File: config.mk
export PLATFORM = asap7
export DESIGN_NAME = sampler_buffer_drain
export DESIGN_NICKNAME = d
export VERILOG_FILES = /design/src/rtl/sampler_buffer_drain.sv
export SDC_FILE = /design/constraint.sdc
export NUM_CORES = 1
export LEC_CHECK = 0
export BUFFER_PORTS_ARGS = -buffer_cell BUFx2_ASAP7_75t_R
export CAP_MARGIN = 25
export CORE_MARGIN = 1
export CORE_UTILIZATION = 35
export CORNER = BC
export CTS_CLUSTER_SIZE = 28
export DETAILED_ROUTE_END_ITERATION = 8
export PLACE_DENSITY = 0.64
export RECOVER_POWER = 25
export SLEW_MARGIN = 15
export SYNTH_ARGS = -nofsm -noshare
export SYNTH_HDL_FRONTEND = slang
export SYNTH_SLANG_ARGS = --single-unit
File: constraint.sdc
# times in ps, capacitances in fF
create_clock -name clock_i -period 340 [get_ports clock_i]
set_input_delay 17 -clock clock_i [delete_from_list [all_inputs] [get_ports clock_i]]
set_output_delay 17 -clock clock_i [all_outputs]
set_load 5 [all_outputs]
File: src/rtl/sampler_buffer_drain.sv
// sampler_buffer_drain
//
// Reader side of the lease sampler's reuse-interval buffer. When the buffer
// fills, or when the host asks for an end-of-run flush, this block walks the
// buffer records 0..used-1. It reads the interval, PC, trace and target words
// of each record and streams them as 32-bit words toward the host comm path.
// It then clears the sampler buffer so that sampling can resume.
//
// Ports
//   clock_i         single clock
//   resetn_i        synchronous, active-low reset
//   full_flag_i     sampler buffer full
//   flush_i         one-cycle end-of-run flush request
//   used_i          number of valid records in the buffer
//   ref_interval_i  buffer read data: reuse interval
//   ref_address_i   buffer read data: PC
//   ref_trace_i     buffer read data: 64-bit trace
//   ref_target_i    buffer read data: target
//   add_o           buffer read address (comm[16:4])
//   clear_o         one-cycle buffer clear (comm[23])
//   dump_o          one-cycle table-writeout request (comm[22])
//   data_o          stream word
//   valid_o         stream valid
//   ready_i         stream ready
//   last_o          final word of the drain
//   busy_o          drain in progress
//   done_o          one-cycle pulse when the drain completes
//
// Optional feature: define SAMPLER_DRAIN_CHECKSUM_EN to append one extra word
// after the final record. That word is the XOR of every transferred word, and
// last_o is asserted on it.

module sampler_buffer_drain #(
  parameter int BW_ADDR      = 13,
  parameter int READ_LATENCY = 2,
  parameter int DUMP_CYCLES  = 130
) (
  input  logic               clock_i,
  input  logic               resetn_i,
  input  logic               full_flag_i,
  input  logic               flush_i,
  input  logic [31:0]        used_i,
  input  logic [31:0]        ref_interval_i,
  input  logic [31:0]        ref_address_i,
  input  logic [63:0]        ref_trace_i,
  input  logic [31:0]        ref_target_i,
  output logic [BW_ADDR-1:0] add_o,
  output logic               clear_o,
  output logic               dump_o,
  output logic [31:0]        data_o,
  output logic               valid_o,
  input  logic               ready_i,
  output logic               last_o,
  output logic               busy_o,
  output logic               done_o
);

  localparam int LAT_W = (READ_LATENCY > 1) ? $clog2(READ_LATENCY) : 1;
  localparam int DMP_W = (DUMP_CYCLES > 1) ? $clog2(DUMP_CYCLES) : 1;
  localparam logic [31:0]      MAX_REC  = 32'd1 << BW_ADDR;
  localparam logic [LAT_W-1:0] LAT_LAST = LAT_W'(READ_LATENCY - 1);
  localparam logic [LAT_W-1:0] LAT_ONE  = LAT_W'(1);
  localparam logic [DMP_W-1:0] DMP_LAST = DMP_W'(DUMP_CYCLES - 1);
  localparam logic [DMP_W-1:0] DMP_ONE  = DMP_W'(1);
  localparam logic [BW_ADDR:0] REC_ONE  = (BW_ADDR + 1)'(1);

  typedef enum logic [2:0] {
    S_IDLE, S_DUMP_WAIT, S_SET_ADDR, S_WAIT_READ, S_SEND, S_CKSUM, S_CLEAR
  } state_t;

  // The state that follows the final record. With the checksum enabled, one
  // extra word is sent before the clear.
`ifdef SAMPLER_DRAIN_CHECKSUM_EN
  localparam state_t END_STATE = S_CKSUM;
`else
  localparam state_t END_STATE = S_CLEAR;
`endif

  state_t           state_q, state_d;
  logic [BW_ADDR:0] nRec_q, nRec_d;
  logic [BW_ADDR:0] recIdx_q, recIdx_d;
  logic [BW_ADDR:0] recNext;
  logic [2:0]       wordIdx_q, wordIdx_d;
  logic [LAT_W-1:0] latCnt_q, latCnt_d;
  logic [DMP_W-1:0] dumpCnt_q, dumpCnt_d;
  logic             flushPend_q, flushPend_d;
  logic             armed_q, armed_d;
  logic [31:0]      recInterval_q, recInterval_d;
  logic [31:0]      recAddress_q, recAddress_d;
  logic [63:0]      recTrace_q, recTrace_d;
  logic [31:0]      recTarget_q, recTarget_d;
  logic [31:0]      sendWord;
`ifdef SAMPLER_DRAIN_CHECKSUM_EN
  logic [31:0]      csum_q, csum_d;
`endif

  // A full buffer holds exactly 2^BW_ADDR records. The record count needs one
  // bit more than the address, so that the top address is read as well.
  function automatic logic [BW_ADDR:0] satUsed(input logic [31:0] used);
    logic [BW_ADDR:0] r;
    if (used > MAX_REC) r = MAX_REC[BW_ADDR:0];
    else                r = used[BW_ADDR:0];
    return r;
  endfunction

  assign recNext = recIdx_q + REC_ONE;

  always_comb begin
    case (wordIdx_q)
      3'd0:    sendWord = recInterval_q;
      3'd1:    sendWord = recAddress_q;
      3'd2:    sendWord = recTrace_q[31:0];
      3'd3:    sendWord = recTrace_q[63:32];
      default: sendWord = recTarget_q;
    endcase
  end

  always_comb begin
    state_d       = state_q;
    nRec_d        = nRec_q;
    recIdx_d      = recIdx_q;
    wordIdx_d     = wordIdx_q;
    latCnt_d      = latCnt_q;
    dumpCnt_d     = dumpCnt_q;
    flushPend_d   = flushPend_q;
    armed_d       = armed_q;
    recInterval_d = recInterval_q;
    recAddress_d  = recAddress_q;
    recTrace_d    = recTrace_q;
    recTarget_d   = recTarget_q;
`ifdef SAMPLER_DRAIN_CHECKSUM_EN
    csum_d        = csum_q;
`endif

    // Re-trigger guard: full_flag_i must be seen low once after a clear
    // before it can start another drain.
    if (!full_flag_i) armed_d = 1'b1;
    if (flush_i && (state_q != S_IDLE)) flushPend_d = 1'b1;

    case (state_q)
      S_IDLE: begin
        if (full_flag_i && armed_q) begin
          nRec_d      = satUsed(used_i);
          recIdx_d    = '0;
          flushPend_d = flush_i;
`ifdef SAMPLER_DRAIN_CHECKSUM_EN
          csum_d      = '0;
`endif
          state_d     = S_SET_ADDR;
        end else if (flush_i) begin
          dumpCnt_d = '0;
          state_d   = S_DUMP_WAIT;
        end
      end
      S_DUMP_WAIT: begin
        if (dumpCnt_q == DMP_LAST) begin
          nRec_d   = satUsed(used_i);
          recIdx_d = '0;
`ifdef SAMPLER_DRAIN_CHECKSUM_EN
          csum_d   = '0;
`endif
          state_d  = S_SET_ADDR;
        end else begin
          dumpCnt_d = dumpCnt_q + DMP_ONE;
        end
      end
      S_SET_ADDR: begin
        if (nRec_q == '0) begin
          state_d = END_STATE;
        end else begin
          latCnt_d = '0;
          state_d  = S_WAIT_READ;
        end
      end
      S_WAIT_READ: begin
        if (latCnt_q == LAT_LAST) begin
          recInterval_d = ref_interval_i;
          recAddress_d  = ref_address_i;
          recTrace_d    = ref_trace_i;
          recTarget_d   = ref_target_i;
          wordIdx_d     = '0;
          state_d       = S_SEND;
        end else begin
          latCnt_d = latCnt_q + LAT_ONE;
        end
      end
      S_SEND: begin
        if (ready_i) begin
`ifdef SAMPLER_DRAIN_CHECKSUM_EN
          csum_d = csum_q ^ sendWord;
`endif
          if (wordIdx_q == 3'd4) begin
            recIdx_d = recNext;
            state_d  = (recNext == nRec_q) ? END_STATE : S_SET_ADDR;
          end else begin
            wordIdx_d = wordIdx_q + 3'd1;
          end
        end
      end
      S_CKSUM: begin
        if (ready_i) state_d = S_CLEAR;
      end
      S_CLEAR: begin
        armed_d = 1'b0;
        if (flushPend_q || flush_i) begin
          flushPend_d = 1'b0;
          dumpCnt_d   = '0;
          state_d     = S_DUMP_WAIT;
        end else begin
          state_d = S_IDLE;
        end
      end
      default: state_d = S_IDLE;
    endcase
  end

  always_ff @(posedge clock_i) begin
    if (!resetn_i) begin
      state_q       <= S_IDLE;
      nRec_q        <= '0;
      recIdx_q      <= '0;
      wordIdx_q     <= '0;
      latCnt_q      <= '0;
      dumpCnt_q     <= '0;
      flushPend_q   <= 1'b0;
      armed_q       <= 1'b1;
      recInterval_q <= '0;
      recAddress_q  <= '0;
      recTrace_q    <= '0;
      recTarget_q   <= '0;
`ifdef SAMPLER_DRAIN_CHECKSUM_EN
      csum_q        <= '0;
`endif
    end else begin
      state_q       <= state_d;
      nRec_q        <= nRec_d;
      recIdx_q      <= recIdx_d;
      wordIdx_q     <= wordIdx_d;
      latCnt_q      <= latCnt_d;
      dumpCnt_q     <= dumpCnt_d;
      flushPend_q   <= flushPend_d;
      armed_q       <= armed_d;
      recInterval_q <= recInterval_d;
      recAddress_q  <= recAddress_d;
      recTrace_q    <= recTrace_d;
      recTarget_q   <= recTarget_d;
`ifdef SAMPLER_DRAIN_CHECKSUM_EN
      csum_q        <= csum_d;
`endif
    end
  end

  // The read address is held from address setup until the record's last word
  // has left, and it returns to 0 everywhere else.
  assign add_o   = ((state_q == S_SET_ADDR) || (state_q == S_WAIT_READ) ||
                    (state_q == S_SEND)) ? recIdx_q[BW_ADDR-1:0] : '0;
  assign busy_o  = (state_q != S_IDLE);
  assign valid_o = (state_q == S_SEND) || (state_q == S_CKSUM);
  assign clear_o = (state_q == S_CLEAR);
  assign done_o  = (state_q == S_CLEAR);
  assign dump_o  = (state_q == S_DUMP_WAIT) && (dumpCnt_q == '0);

  always_comb begin
    data_o = '0;
    if (state_q == S_SEND) data_o = sendWord;
`ifdef SAMPLER_DRAIN_CHECKSUM_EN
    if (state_q == S_CKSUM) data_o = csum_q;
`endif
  end

`ifdef SAMPLER_DRAIN_CHECKSUM_EN
  assign last_o = (state_q == S_CKSUM);
`else
  assign last_o = (state_q == S_SEND) && (wordIdx_q == 3'd4) && (recNext == nRec_q);
`endif

endmodule

==> flow_metrics.tcl, run 1 <==
set metrics [dict create \
    fmax_mhz 2880 \
    p_total_mw 2.49 \
    num-nets-final 2150 \
    layout-area-overhead-vs-synth_pct 47.8 \
    worstSkewPairLatency_ps 73 \
    finClkSkew_ps 5.03 \
    tritoncts "built" \
    crit_family "simple AND/OR/NAND/NOR gates" \
    cts_max_path_buffers 3 \
    max_stage_delay_ps 43 \
    final_core_utilization 0.521 \
    r2r-start "state_q[1]$_SDFFE_PN0P_" \
    io_buffer_count 247 \
    route.detailed.drc 0 \
    routed-wl-m4_um 376 \
    type_of_the_most_critical_hold_path "input pin to flop" \
    post_route_cells_drive_above_1_share 0.664 \
    die_area_sq_um 511 \
    r2r_setup_slack_ps 3 \
    hpwlAfterDp_mm 2.59 \
    numCtsBuffers 26 \
    clock_tree.htree_level_count 1 \
    min_delay_path_depth 5 \
    routed_via_density 6.82 \
    gp_routability_congestion 0.541 \
    ios 248 \
    drtIter0Drc 343 \
    slew-limit-headroom 0.358 \
    slew_viol_final 0 \
    post_synth_num_cell_types 41 \
    wire_per_inst_um 2.12 \
    antenna_cells 0 \
    clock_sink_count 205 \
    report.final.hold_viol_count 0 \
    clk_pin_slew_worst_paths_ps 12 \
    setup.worst_path.class "flop to output pin" \
    p_leak_nw 145 \
    synthDominantCellAreaShare 0.402 \
    run_status "finished with violations" \
    m3RoutedLength_mm 2.31 \
    rsz0062_at_grt "yes" \
    max-cap-violations 0 \
    grt_max_degree 80 \
    timing.critical_path.required_ps 323 \
    globalRoute.totalOverflow 0 \
    hold-path-endpoint "recTarget_q[20]$_SDFFE_PN0P_" \
    crit_path_end_kind "output pin" \
    timing_worst_slew_pin_value_ps 206 \
    mostFrequentLayoutCell "BUFx2" \
    drt-m2-wl_mm 1.61 \
    detailroute.via_count 14500 \
    critical-path-slowest-cell "DFFHQNx2" \
    r2r.worst_path.cells 7 \
    std_cell_rows 76 \
    critPathBufInv 1 \
    synthesis.yosys.warnings 1 \
    cell_taking_the_most_area_after_synthesis "DFFHQNx1" \
    synth_seq_cells 205 \
    violations "negative setup slack" \
    dpl.cell_count 1423 \
    finalCritPeriodShare 1.02 \
    dieHeight_um 22.6 \
    timing.critical_path.cells "OR4x1 -> OR4x2 -> XOR2x2 -> AO221x2 -> AND5x1 -> AND4x1 -> AND4x2 -> BUFx6f" \
    final-instance-count-excl-fill 2120 \
    vdd.ir_drop.worst_mv 3.97 \
    postSynth.topFlopCell "DFFHQNx1" \
    drt_wl_total_mm 4.49 \
    pre_cts_ws_ps 47.2 \
    synth_seq_area_share 0.402 \
    postSynthCellCount 1101 \
    power-per-cell-area_mw_per_mm2 11300 \
    hold_worst_slack_ps 0.0718 \
    async_reset_ff_frac 0 \
    hold_start "ref_target_i[20]" \
    critical_path.startpoint "recIdx_q[3]$_SDFFE_PN0P_" \
    core-area_sq_um 422 \
    report.final.setup_viol 1 \
    die_w_um 22.6 \
    synthesis.nets 1298 \
    timing.critical_path.from_type "flop" \
    worst-path-max-fanout 3 \
    commonest_cells_after_routing_fill_and_taps_aside "905 x BUFx2, 203 x DFFHQNx1, 198 x OA211x2" \
    initial_core_util 0.352 \
    avgSynthCellArea_sq_um 0.135 \
    period_minus_slack_ps 347 \
    vias_in_the_first_global_route 12100 \
    antenna_violating_nets_post_route 0 \
    groute.usage.overall 0.0909 \
    clock-root-buffer "BUFx4" \
    finalWorstSetupSlack_ps -6.70 \
    synthTopCellsByArea "DFFHQNx1 40%, OA211x2 16%, NAND2x1 9.9%" \
    worst_r2r_endpoint "recTrace_q[52]$_SDFFE_PN0P_" \
    wire_length_of_the_first_global_routing_pass_mm 6.08 \
    synth_area_sq_um 149 \
    drtPass1Iterations 4 \
    arrival_ps 330 \
]
## flip-flops by register name, indices dropped and copies added, names as in the netlist
signal / flops
recTrace_q: 64
recAddress_q: 32
recInterval_q: 32
recTarget_q: 32
nRec_q: 14
recIdx_q: 14
dumpCnt_q: 8
state_q: 3
wordIdx_q: 3
armed_q: 1
flushPend_q: 1
latCnt_q: 1
## per-layer routing
metal  share of wire  global-route usage  vias to the layer above
M7                 0                   0                        -
M6                 0                   0                        0
M5             0.044              0.0276                        0
M4             0.084              0.0233                      209
M3              0.51               0.186                      956
M2              0.36               0.205                     7633
M1                 -                   -                     5655
## power by group
part	total [mW]	internal [mW]	switching, mW
Sequential	0.978	0.952	0.0259
Clock	0.836	0.491	0.344
Combinational	0.679	0.322	0.357
Total	2.49	1.77	0.727
## area by class of cell
type                    count  area (sq um)
multi-input cells         717          76.8
flip-flops and latches    205          59.8
inverters                  68          2.97
clock inverters             2         0.146
fillers                  1876           202
clock buffers              41          6.55
well taps                 152          4.43
repair buffers            935          69.1
## stage by stage
step	cell area [sq um]	TNS, ps
after global placement	165	0
after floorplan	149	0
final	220	-6.70
after global routing	220	-281
after detailed placement	165	0
after CTS	194	-13.6
## worst min-delay path, delay by kind of cell
| family | cells | cell delay [ps] |
|---|---|---|
| AOI/OAI and AO/OA | 1 | 20 |
| buffers and inverters | 4 | 47 |
## worst max path at each step
| stage | cells after the start | to |
|---|---|---|
| 3_3_place_gp | 8 | last_o |
| 5_1_grt | 8 | last_o |
| 6_report | 8 | last_o |
| 3_5_place_dp | 8 | last_o |
| 4_1_cts | 8 | last_o |
| 2_1_floorplan | 9 | last_o |
## what timing repair did
action | 4_1_cts | 5_1_grt
setup buffers | 5 | 0
pin swaps | 8 | 3
endpoints found under the hold margin | 180 | 178
endpoints found under the setup margin | 3 | 21
hold buffers | 295 | 354
resized for setup | 7 | 0
## cells in the mapped netlist, types with 4 or more instances
cell type and number:
AO221x1 32, OA21x2 44, OR4x1 8, AND4x1 10
BUFx2 93, OA22x2 32, AND5x1 4, BUFx6f 5
NAND2x1 168, OR5x1 5, OR3x1 42, DFFHQNx1 205
INVx1 68, BUFx3 6, AO22x1 14, XNOR2x2 12
OA211x2 198, OAI21x1 6, AND3x1 31, AND2x2 19
NOR2x1 49, BUFx8 5, XOR2x2 7, AO21x1 12
## cells by family (layout without fill, tap and decap cells)
logic type	count (synthesis)	count (layout)	share of synthesized area
adder cells (fa/ha/maj)	1	1	0.000883
AO/OA/AOI/OAI	347	347	0.281
AND/OR/NAND/NOR	349	349	0.213
flip-flops	205	205	0.402
buffers and inverters	179	1046	0.0815
XOR/XNOR	20	20	0.0217
Note: power is estimated with default switching activity, not from simulation.
==> run 2: changes to the inputs <==
==> constraint.sdc (replaced) <==
# times in ps, capacitances in fF
create_clock -name clock_i -period 390 [get_ports clock_i]
set_input_delay 19.5 -clock clock_i [delete_from_list [all_inputs] [get_ports clock_i]]
set_output_delay 19.5 -clock clock_i [all_outputs]
set_load 5 [all_outputs]
==> flow_metrics.tcl, run 2 (synthesis gave the netlist of run 1 again) <==
set metrics [dict create \
    internal-power_mw 1.47 \
    grt_max_degree 81 \
    core-area_sq_um 422 \
    critPathBufInv 3 \
    wire_per_inst_um 2.13 \
    rsz0062_at_grt "no" \
    arrival_ps 447 \
    timing.critical_path.required_ps 455 \
    power.sequential.fraction 0.408 \
    hold_worst_slack_ps 1.67 \
    groute.usage.overall 0.0898 \
    antenna_cells 0 \
    max-cap-violations 0 \
    num-nets-final 2132 \
    cpMostUsedCell "NAND2x1" \
    fmax_mhz 2620 \
    std_cell_rows 76 \
    clk_pin_slew_worst_paths_ps 12 \
    p_leak_nw 142 \
    commonest_cells_after_routing_fill_and_taps_aside "907 x BUFx2, 201 x DFFHQNx1, 198 x OA211x2" \
    worstSkewPairLatency_ps 75 \
    clock_sink_count 205 \
    report.final.setup_viol 0 \
    power-per-cell-area_mw_per_mm2 9670 \
    initial_core_util 0.352 \
    tritoncts "built" \
    finClkSkew_ps 6.51 \
    run_status "completed" \
    routed_via_density 6.87 \
    post_route_cells_drive_above_1_share 0.661 \
    critical-path-slowest-cell "OR3x1" \
    period_minus_slack_ps 382 \
    drt-m2-wl_mm 1.62 \
    slew-limit-headroom 0.184 \
    net_load_switching_power_uw 631 \
    ios 248 \
    finalCritPeriodShare 0.979 \
    globalRoute.totalOverflow 0 \
    switching_share 0.300 \
    layout-area-overhead-vs-synth_pct 46.2 \
    dieHeight_um 22.6 \
    timing_worst_slew_pin_value_ps 261 \
    timing.critical_path.cells "INVx1 -> NAND2x1 -> OR3x1 -> BUFx3 -> NAND2x1 -> OA211x2 -> BUFx2" \
    cts_max_path_buffers 3 \
    io_buffer_count 247 \
    report.final.hold_viol_count 0 \
    dpl.cell_count 1414 \
    crit_family "simple AND/OR/NAND/NOR gates" \
    mostFrequentLayoutCell "BUFx2" \
    fin_tns_setup_ps 0 \
    drtPass1Iterations 4 \
    crit_path_end_kind "flop" \
    largest_reg_flops 64 \
    wire_length_of_the_first_global_routing_pass_mm 6.00 \
    max_stage_delay_ps 106 \
    routed-wl-m4_um 371 \
    detailroute.via_count 14500 \
    die_area_sq_um 511 \
    gate_power_share 0.275 \
    vias_in_the_first_global_route 12000 \
    setup.worst_path.class "flop to flop" \
    antenna_violating_nets_post_route 0 \
    gp_routability_congestion 0.552 \
    hpwlAfterDp_mm 2.59 \
    clock_tree.htree_level_count 1 \
    worst-path-max-fanout 43 \
    route.detailed.drc 0 \
    registers.top_by_ff_count "recTrace_q" \
    drtIter0Drc 399 \
    m3RoutedLength_mm 2.28 \
    numCtsBuffers 25 \
    die_w_um 22.6 \
    final-instance-count-excl-fill 2104 \
    vdd.ir_drop.worst_mv 3.65 \
    type_of_the_most_critical_hold_path "input pin to flop" \
    slew_viol_final 0 \
    p_clk_frac 0.317 \
    clock-root-buffer "BUFx4" \
    timing.critical_path.from_type "flop" \
    p_total_mw 2.10 \
    drt_wl_total_mm 4.49 \
]
[run 2: layout make-up]
type,instances,area (sq um)
flip-flops and latches,205,59.8
fillers,1944,205
repair buffers,918,67.4
inverters,68,2.97
clock inverters,1,0.117
well taps,152,4.43
clock buffers,43,5.88
multi-input cells,717,76.8
[run 2: layer usage]
layer  part of all wire  vias up  GRT usage
M1                    -     5619          -
M3                 0.51      899      0.179
M5                0.051        0     0.0295
M7                    0        -          0
M4                0.083      221     0.0224
M6                    0        0          0
M2                 0.36     7711      0.207
[run 2: path summary, 6_finish.rpt]
kind / end / start / depth (start not counted) / slack, ps
worst max register to register: recInterval_q[15]$_SDFFE_PN0P_ / state_q[1]$_SDFFE_PN0P_ / 7 / 8
worst min-delay path: recAddress_q[8]$_SDFFE_PN0P_ / ref_address_i[8] / 5 / 2
worst max-delay path: recInterval_q[15]$_SDFFE_PN0P_ / state_q[1]$_SDFFE_PN0P_ / 7 / 8
worst min register to register: latCnt_q$_SDFFE_PN0P_ / latCnt_q$_SDFFE_PN0P_ / 2 / 52
[run 2: power groups by stage]
| stage | clock (mW) | combinational (mW) | sequential, mW |
|---|---|---|---|
| 2_1_floorplan | 0 | 0.400 | 0.869 |
| 3_3_place_gp | 0 | 0.459 | 0.883 |
| 3_5_place_dp | 0 | 0.459 | 0.883 |
| 4_1_cts | 0.669 | 0.508 | 0.858 |
| 5_1_grt | 0.695 | 0.602 | 0.859 |
| 6_report | 0.666 | 0.579 | 0.858 |
[run 2: through the flow]
| step | utilization | setup slack [ps] | instance area (sq um) |
|---|---|---|---|
| floorplan | - | 101 | 149 |
| global placement | 0.389 | 84.4 | 164 |
| detailed placement | 0.389 | 83.6 | 164 |
| CTS | 0.454 | 2.29 | 192 |
| global route | 0.515 | 1.04 | 217 |
| finish | 0.515 | 8.30 | 217 |
[run 2: timing repair]
action | 4_1_cts | 5_1_grt
setup endpoints to repair | 0 | 1
gates resized for setup | 0 | 4
endpoints found under the hold margin | 180 | 178
setup buffers | 0 | 3
hold buffers | 292 | 351
[run 2: worst reg2reg max path, stage delays in order (launching register included)]
cell	delay [ps]
DFFHQNx1	56
INVx1	26
NAND2x1	19
OR3x1	106
BUFx3	83
NAND2x1	46
OA211x2	23
BUFx2	14
==> run 3: changes to the inputs <==
==> constraint.sdc (replaced) <==
# times in ps, capacitances in fF
create_clock -name clock_i -period 390 [get_ports clock_i]
set_input_delay 39 -clock clock_i [delete_from_list [all_inputs] [get_ports clock_i]]
set_output_delay 39 -clock clock_i [all_outputs]
set_load 5 [all_outputs]
==> flow_metrics.tcl, run 3 (synthesis gave the netlist of run 1 again) <==
set metrics [dict create \
    drtPass1Iterations 4 \
    routed-wl-m4_um 341 \
    route.detailed.drc 0 \
    finClkSkew_ps 4.30 \
    r2r-start "state_q[1]$_SDFFE_PN0P_" \
    final_core_utilization 0.469 \
    run_status "completed" \
    globalRoute.totalOverflow 0 \
    std_cell_rows 76 \
    timing.critical_path.cells "OR4x2 -> OR3x2 -> OR5x1 -> XOR2x2 -> XOR2x2 -> AND4x1 -> AND4x2 -> BUFx3" \
    timing.critical_path.from_type "flop" \
    gp_routability_congestion 0.549 \
    antenna_violating_nets_post_route 0 \
    initial_core_util 0.352 \
    hold_worst_slack_ps 6.43 \
    layout-area-overhead-vs-synth_pct 33.0 \
    antenna_cells 0 \
    m3RoutedLength_mm 1.94 \
    hpwlAfterDp_mm 2.61 \
    max-cap-violations 0 \
    setup.worst_path.class "flop to output pin" \
    pre_cts_ws_ps 62.1 \
    detailroute.via_count 12900 \
    finalWorstSetupSlack_ps 10.5 \
    numCtsBuffers 26 \
    crit_family "simple AND/OR/NAND/NOR gates" \
    wire_length_of_the_first_global_routing_pass_mm 6.09 \
    io_buffer_count 247 \
    rsz0062_at_grt "no" \
    clk_pin_slew_worst_paths_ps 13 \
    grt_max_degree 92 \
    slew_viol_final 0 \
    hold_start "used_i[14]" \
    period_minus_slack_ps 379 \
    report.final.setup_viol 0 \
    drt_wl_total_mm 4.03 \
    power-per-cell-area_mw_per_mm2 10600 \
    worst-path-max-fanout 3 \
    p_total_mw 2.10 \
    core-area_sq_um 422 \
    wire_per_inst_um 2.21 \
    commonest_cells_after_routing_fill_and_taps_aside "610 x BUFx2, 198 x OA211x2, 198 x DFFHQNx1" \
    vdd.ir_drop.worst_mv 3.39 \
    slew-limit-headroom 0.267 \
    clock-root-buffer "BUFx4" \
    critical-path-slowest-cell "DFFHQNx2" \
    timing_worst_slew_pin_value_ps 235 \
    tritoncts "built" \
    mostFrequentLayoutCell "BUFx2" \
    vias_in_the_first_global_route 12200 \
    cts_max_path_buffers 3 \
    dieHeight_um 22.6 \
    post_route_cells_drive_above_1_share 0.606 \
    fmax_mhz 2640 \
    die_area_sq_um 511 \
    p_leak_nw 127 \
    drtIter0Drc 336 \
    groute.usage.overall 0.0913 \
    critPathBufInv 1 \
    routed_via_density 7.09 \
    r2r_setup_slack_ps 28 \
    drt-m2-wl_mm 1.57 \
    registers.top_by_ff_count "recTrace_q" \
    hold-path-endpoint "nRec_q[13]$_SDFFE_PN0P_" \
    clock_sink_count 205 \
    arrival_ps 340 \
    final.fill_count 2037 \
    worst_r2r_endpoint "recTrace_q[51]$_SDFFE_PN0P_" \
    worstSkewPairLatency_ps 73 \
    clock_tree.htree_level_count 1 \
    ios 248 \
    r2r.worst_path.cells 6 \
    finalCritPeriodShare 0.973 \
    num-nets-final 1851 \
    report.final.hold_viol_count 0 \
    timing.critical_path.required_ps 351 \
    fin_tns_setup_ps 0 \
    min_delay_path_depth 3 \
    type_of_the_most_critical_hold_path "input pin to flop" \
    max_stage_delay_ps 42 \
    crit_path_end_kind "output pin" \
    largest_reg_flops 64 \
    die_w_um 22.6 \
    cpMostUsedCell "XOR2x2" \
]
[run 3: cell types whose count changed in the layout (fill, tap and decap cells not counted), moves of 3 or more]
cell	previous run	this run
BUFx4f	2	6
BUFx2	907	610
DFFHQNx2	4	7
BUFx3	23	32
DFFHQNx1	201	198
[run 3: report_power, final]
group	switching [mW]	internal, mW
logic	0.290	0.249
clock network	0.296	0.406
registers	0.0302	0.831
[run 3: layer usage]
metal,vias up,share of wire,GRT usage
M7,-,0,0
M6,0,0,0
M5,0,0.045,0.0270
M4,209,0.085,0.0231
M3,725,0.48,0.185
M2,6935,0.39,0.209
M1,5055,-,-
[run 3: cell type report]
type,count,area [sq um],area share
Clock buffer,44,6.43,0.0325
Inverter,68,2.97,0.0150
Multi-Input combinational cell,717,76.8,0.388
Sequential cell,205,59.9,0.303
Tap cell,152,4.43,0.0224
Timing Repair Buffer,636,47.3,0.239
[run 3: worst max-delay path by stage]
stage / end / cells after the start / from / slack [ps]
after floorplan: last_o / 9 / recIdx_q[2]$_SDFFE_PN0P_ / 82
after global placement: last_o / 8 / recIdx_q[6]$_SDFFE_PN0P_ / 64
after detailed placement: last_o / 8 / recIdx_q[6]$_SDFFE_PN0P_ / 62
after CTS: last_o / 8 / recIdx_q[6]$_SDFFE_PN0P_ / 1
after global routing: data_o[28] / 8 / wordIdx_q[2]$_SDFFE_PN0P_ / 0.2
final: last_o / 8 / recIdx_q[7]$_SDFFE_PN0P_ / 11
[run 3: what timing repair did]
action,in CTS,in global routing
endpoints found under the setup margin,1,2
gates resized for setup,6,2
cloned,0,0
pin swaps,0,2
endpoints found under the hold margin,176,30
setup buffers,6,3
hold buffers,294,57
[run 3: metrics by stage]
| stage | cell area (sq um) | cells |
|---|---|---|
| after global placement | 165 | 1417 |
| after detailed placement | 165 | 1417 |
| after global routing | 198 | 1822 |
| after floorplan | 149 | 1101 |
| after CTS | 193 | 1761 |
| final | 198 | 1822 |
[run 3: worst reg2reg max path: stages (launching register included)]
cell and delay (ps):
DFFHQNx1 56, INVx1 27, NAND2x1 21, OR3x1 92, BUFx6f 75, NAND2x1 59, OA211x2 23
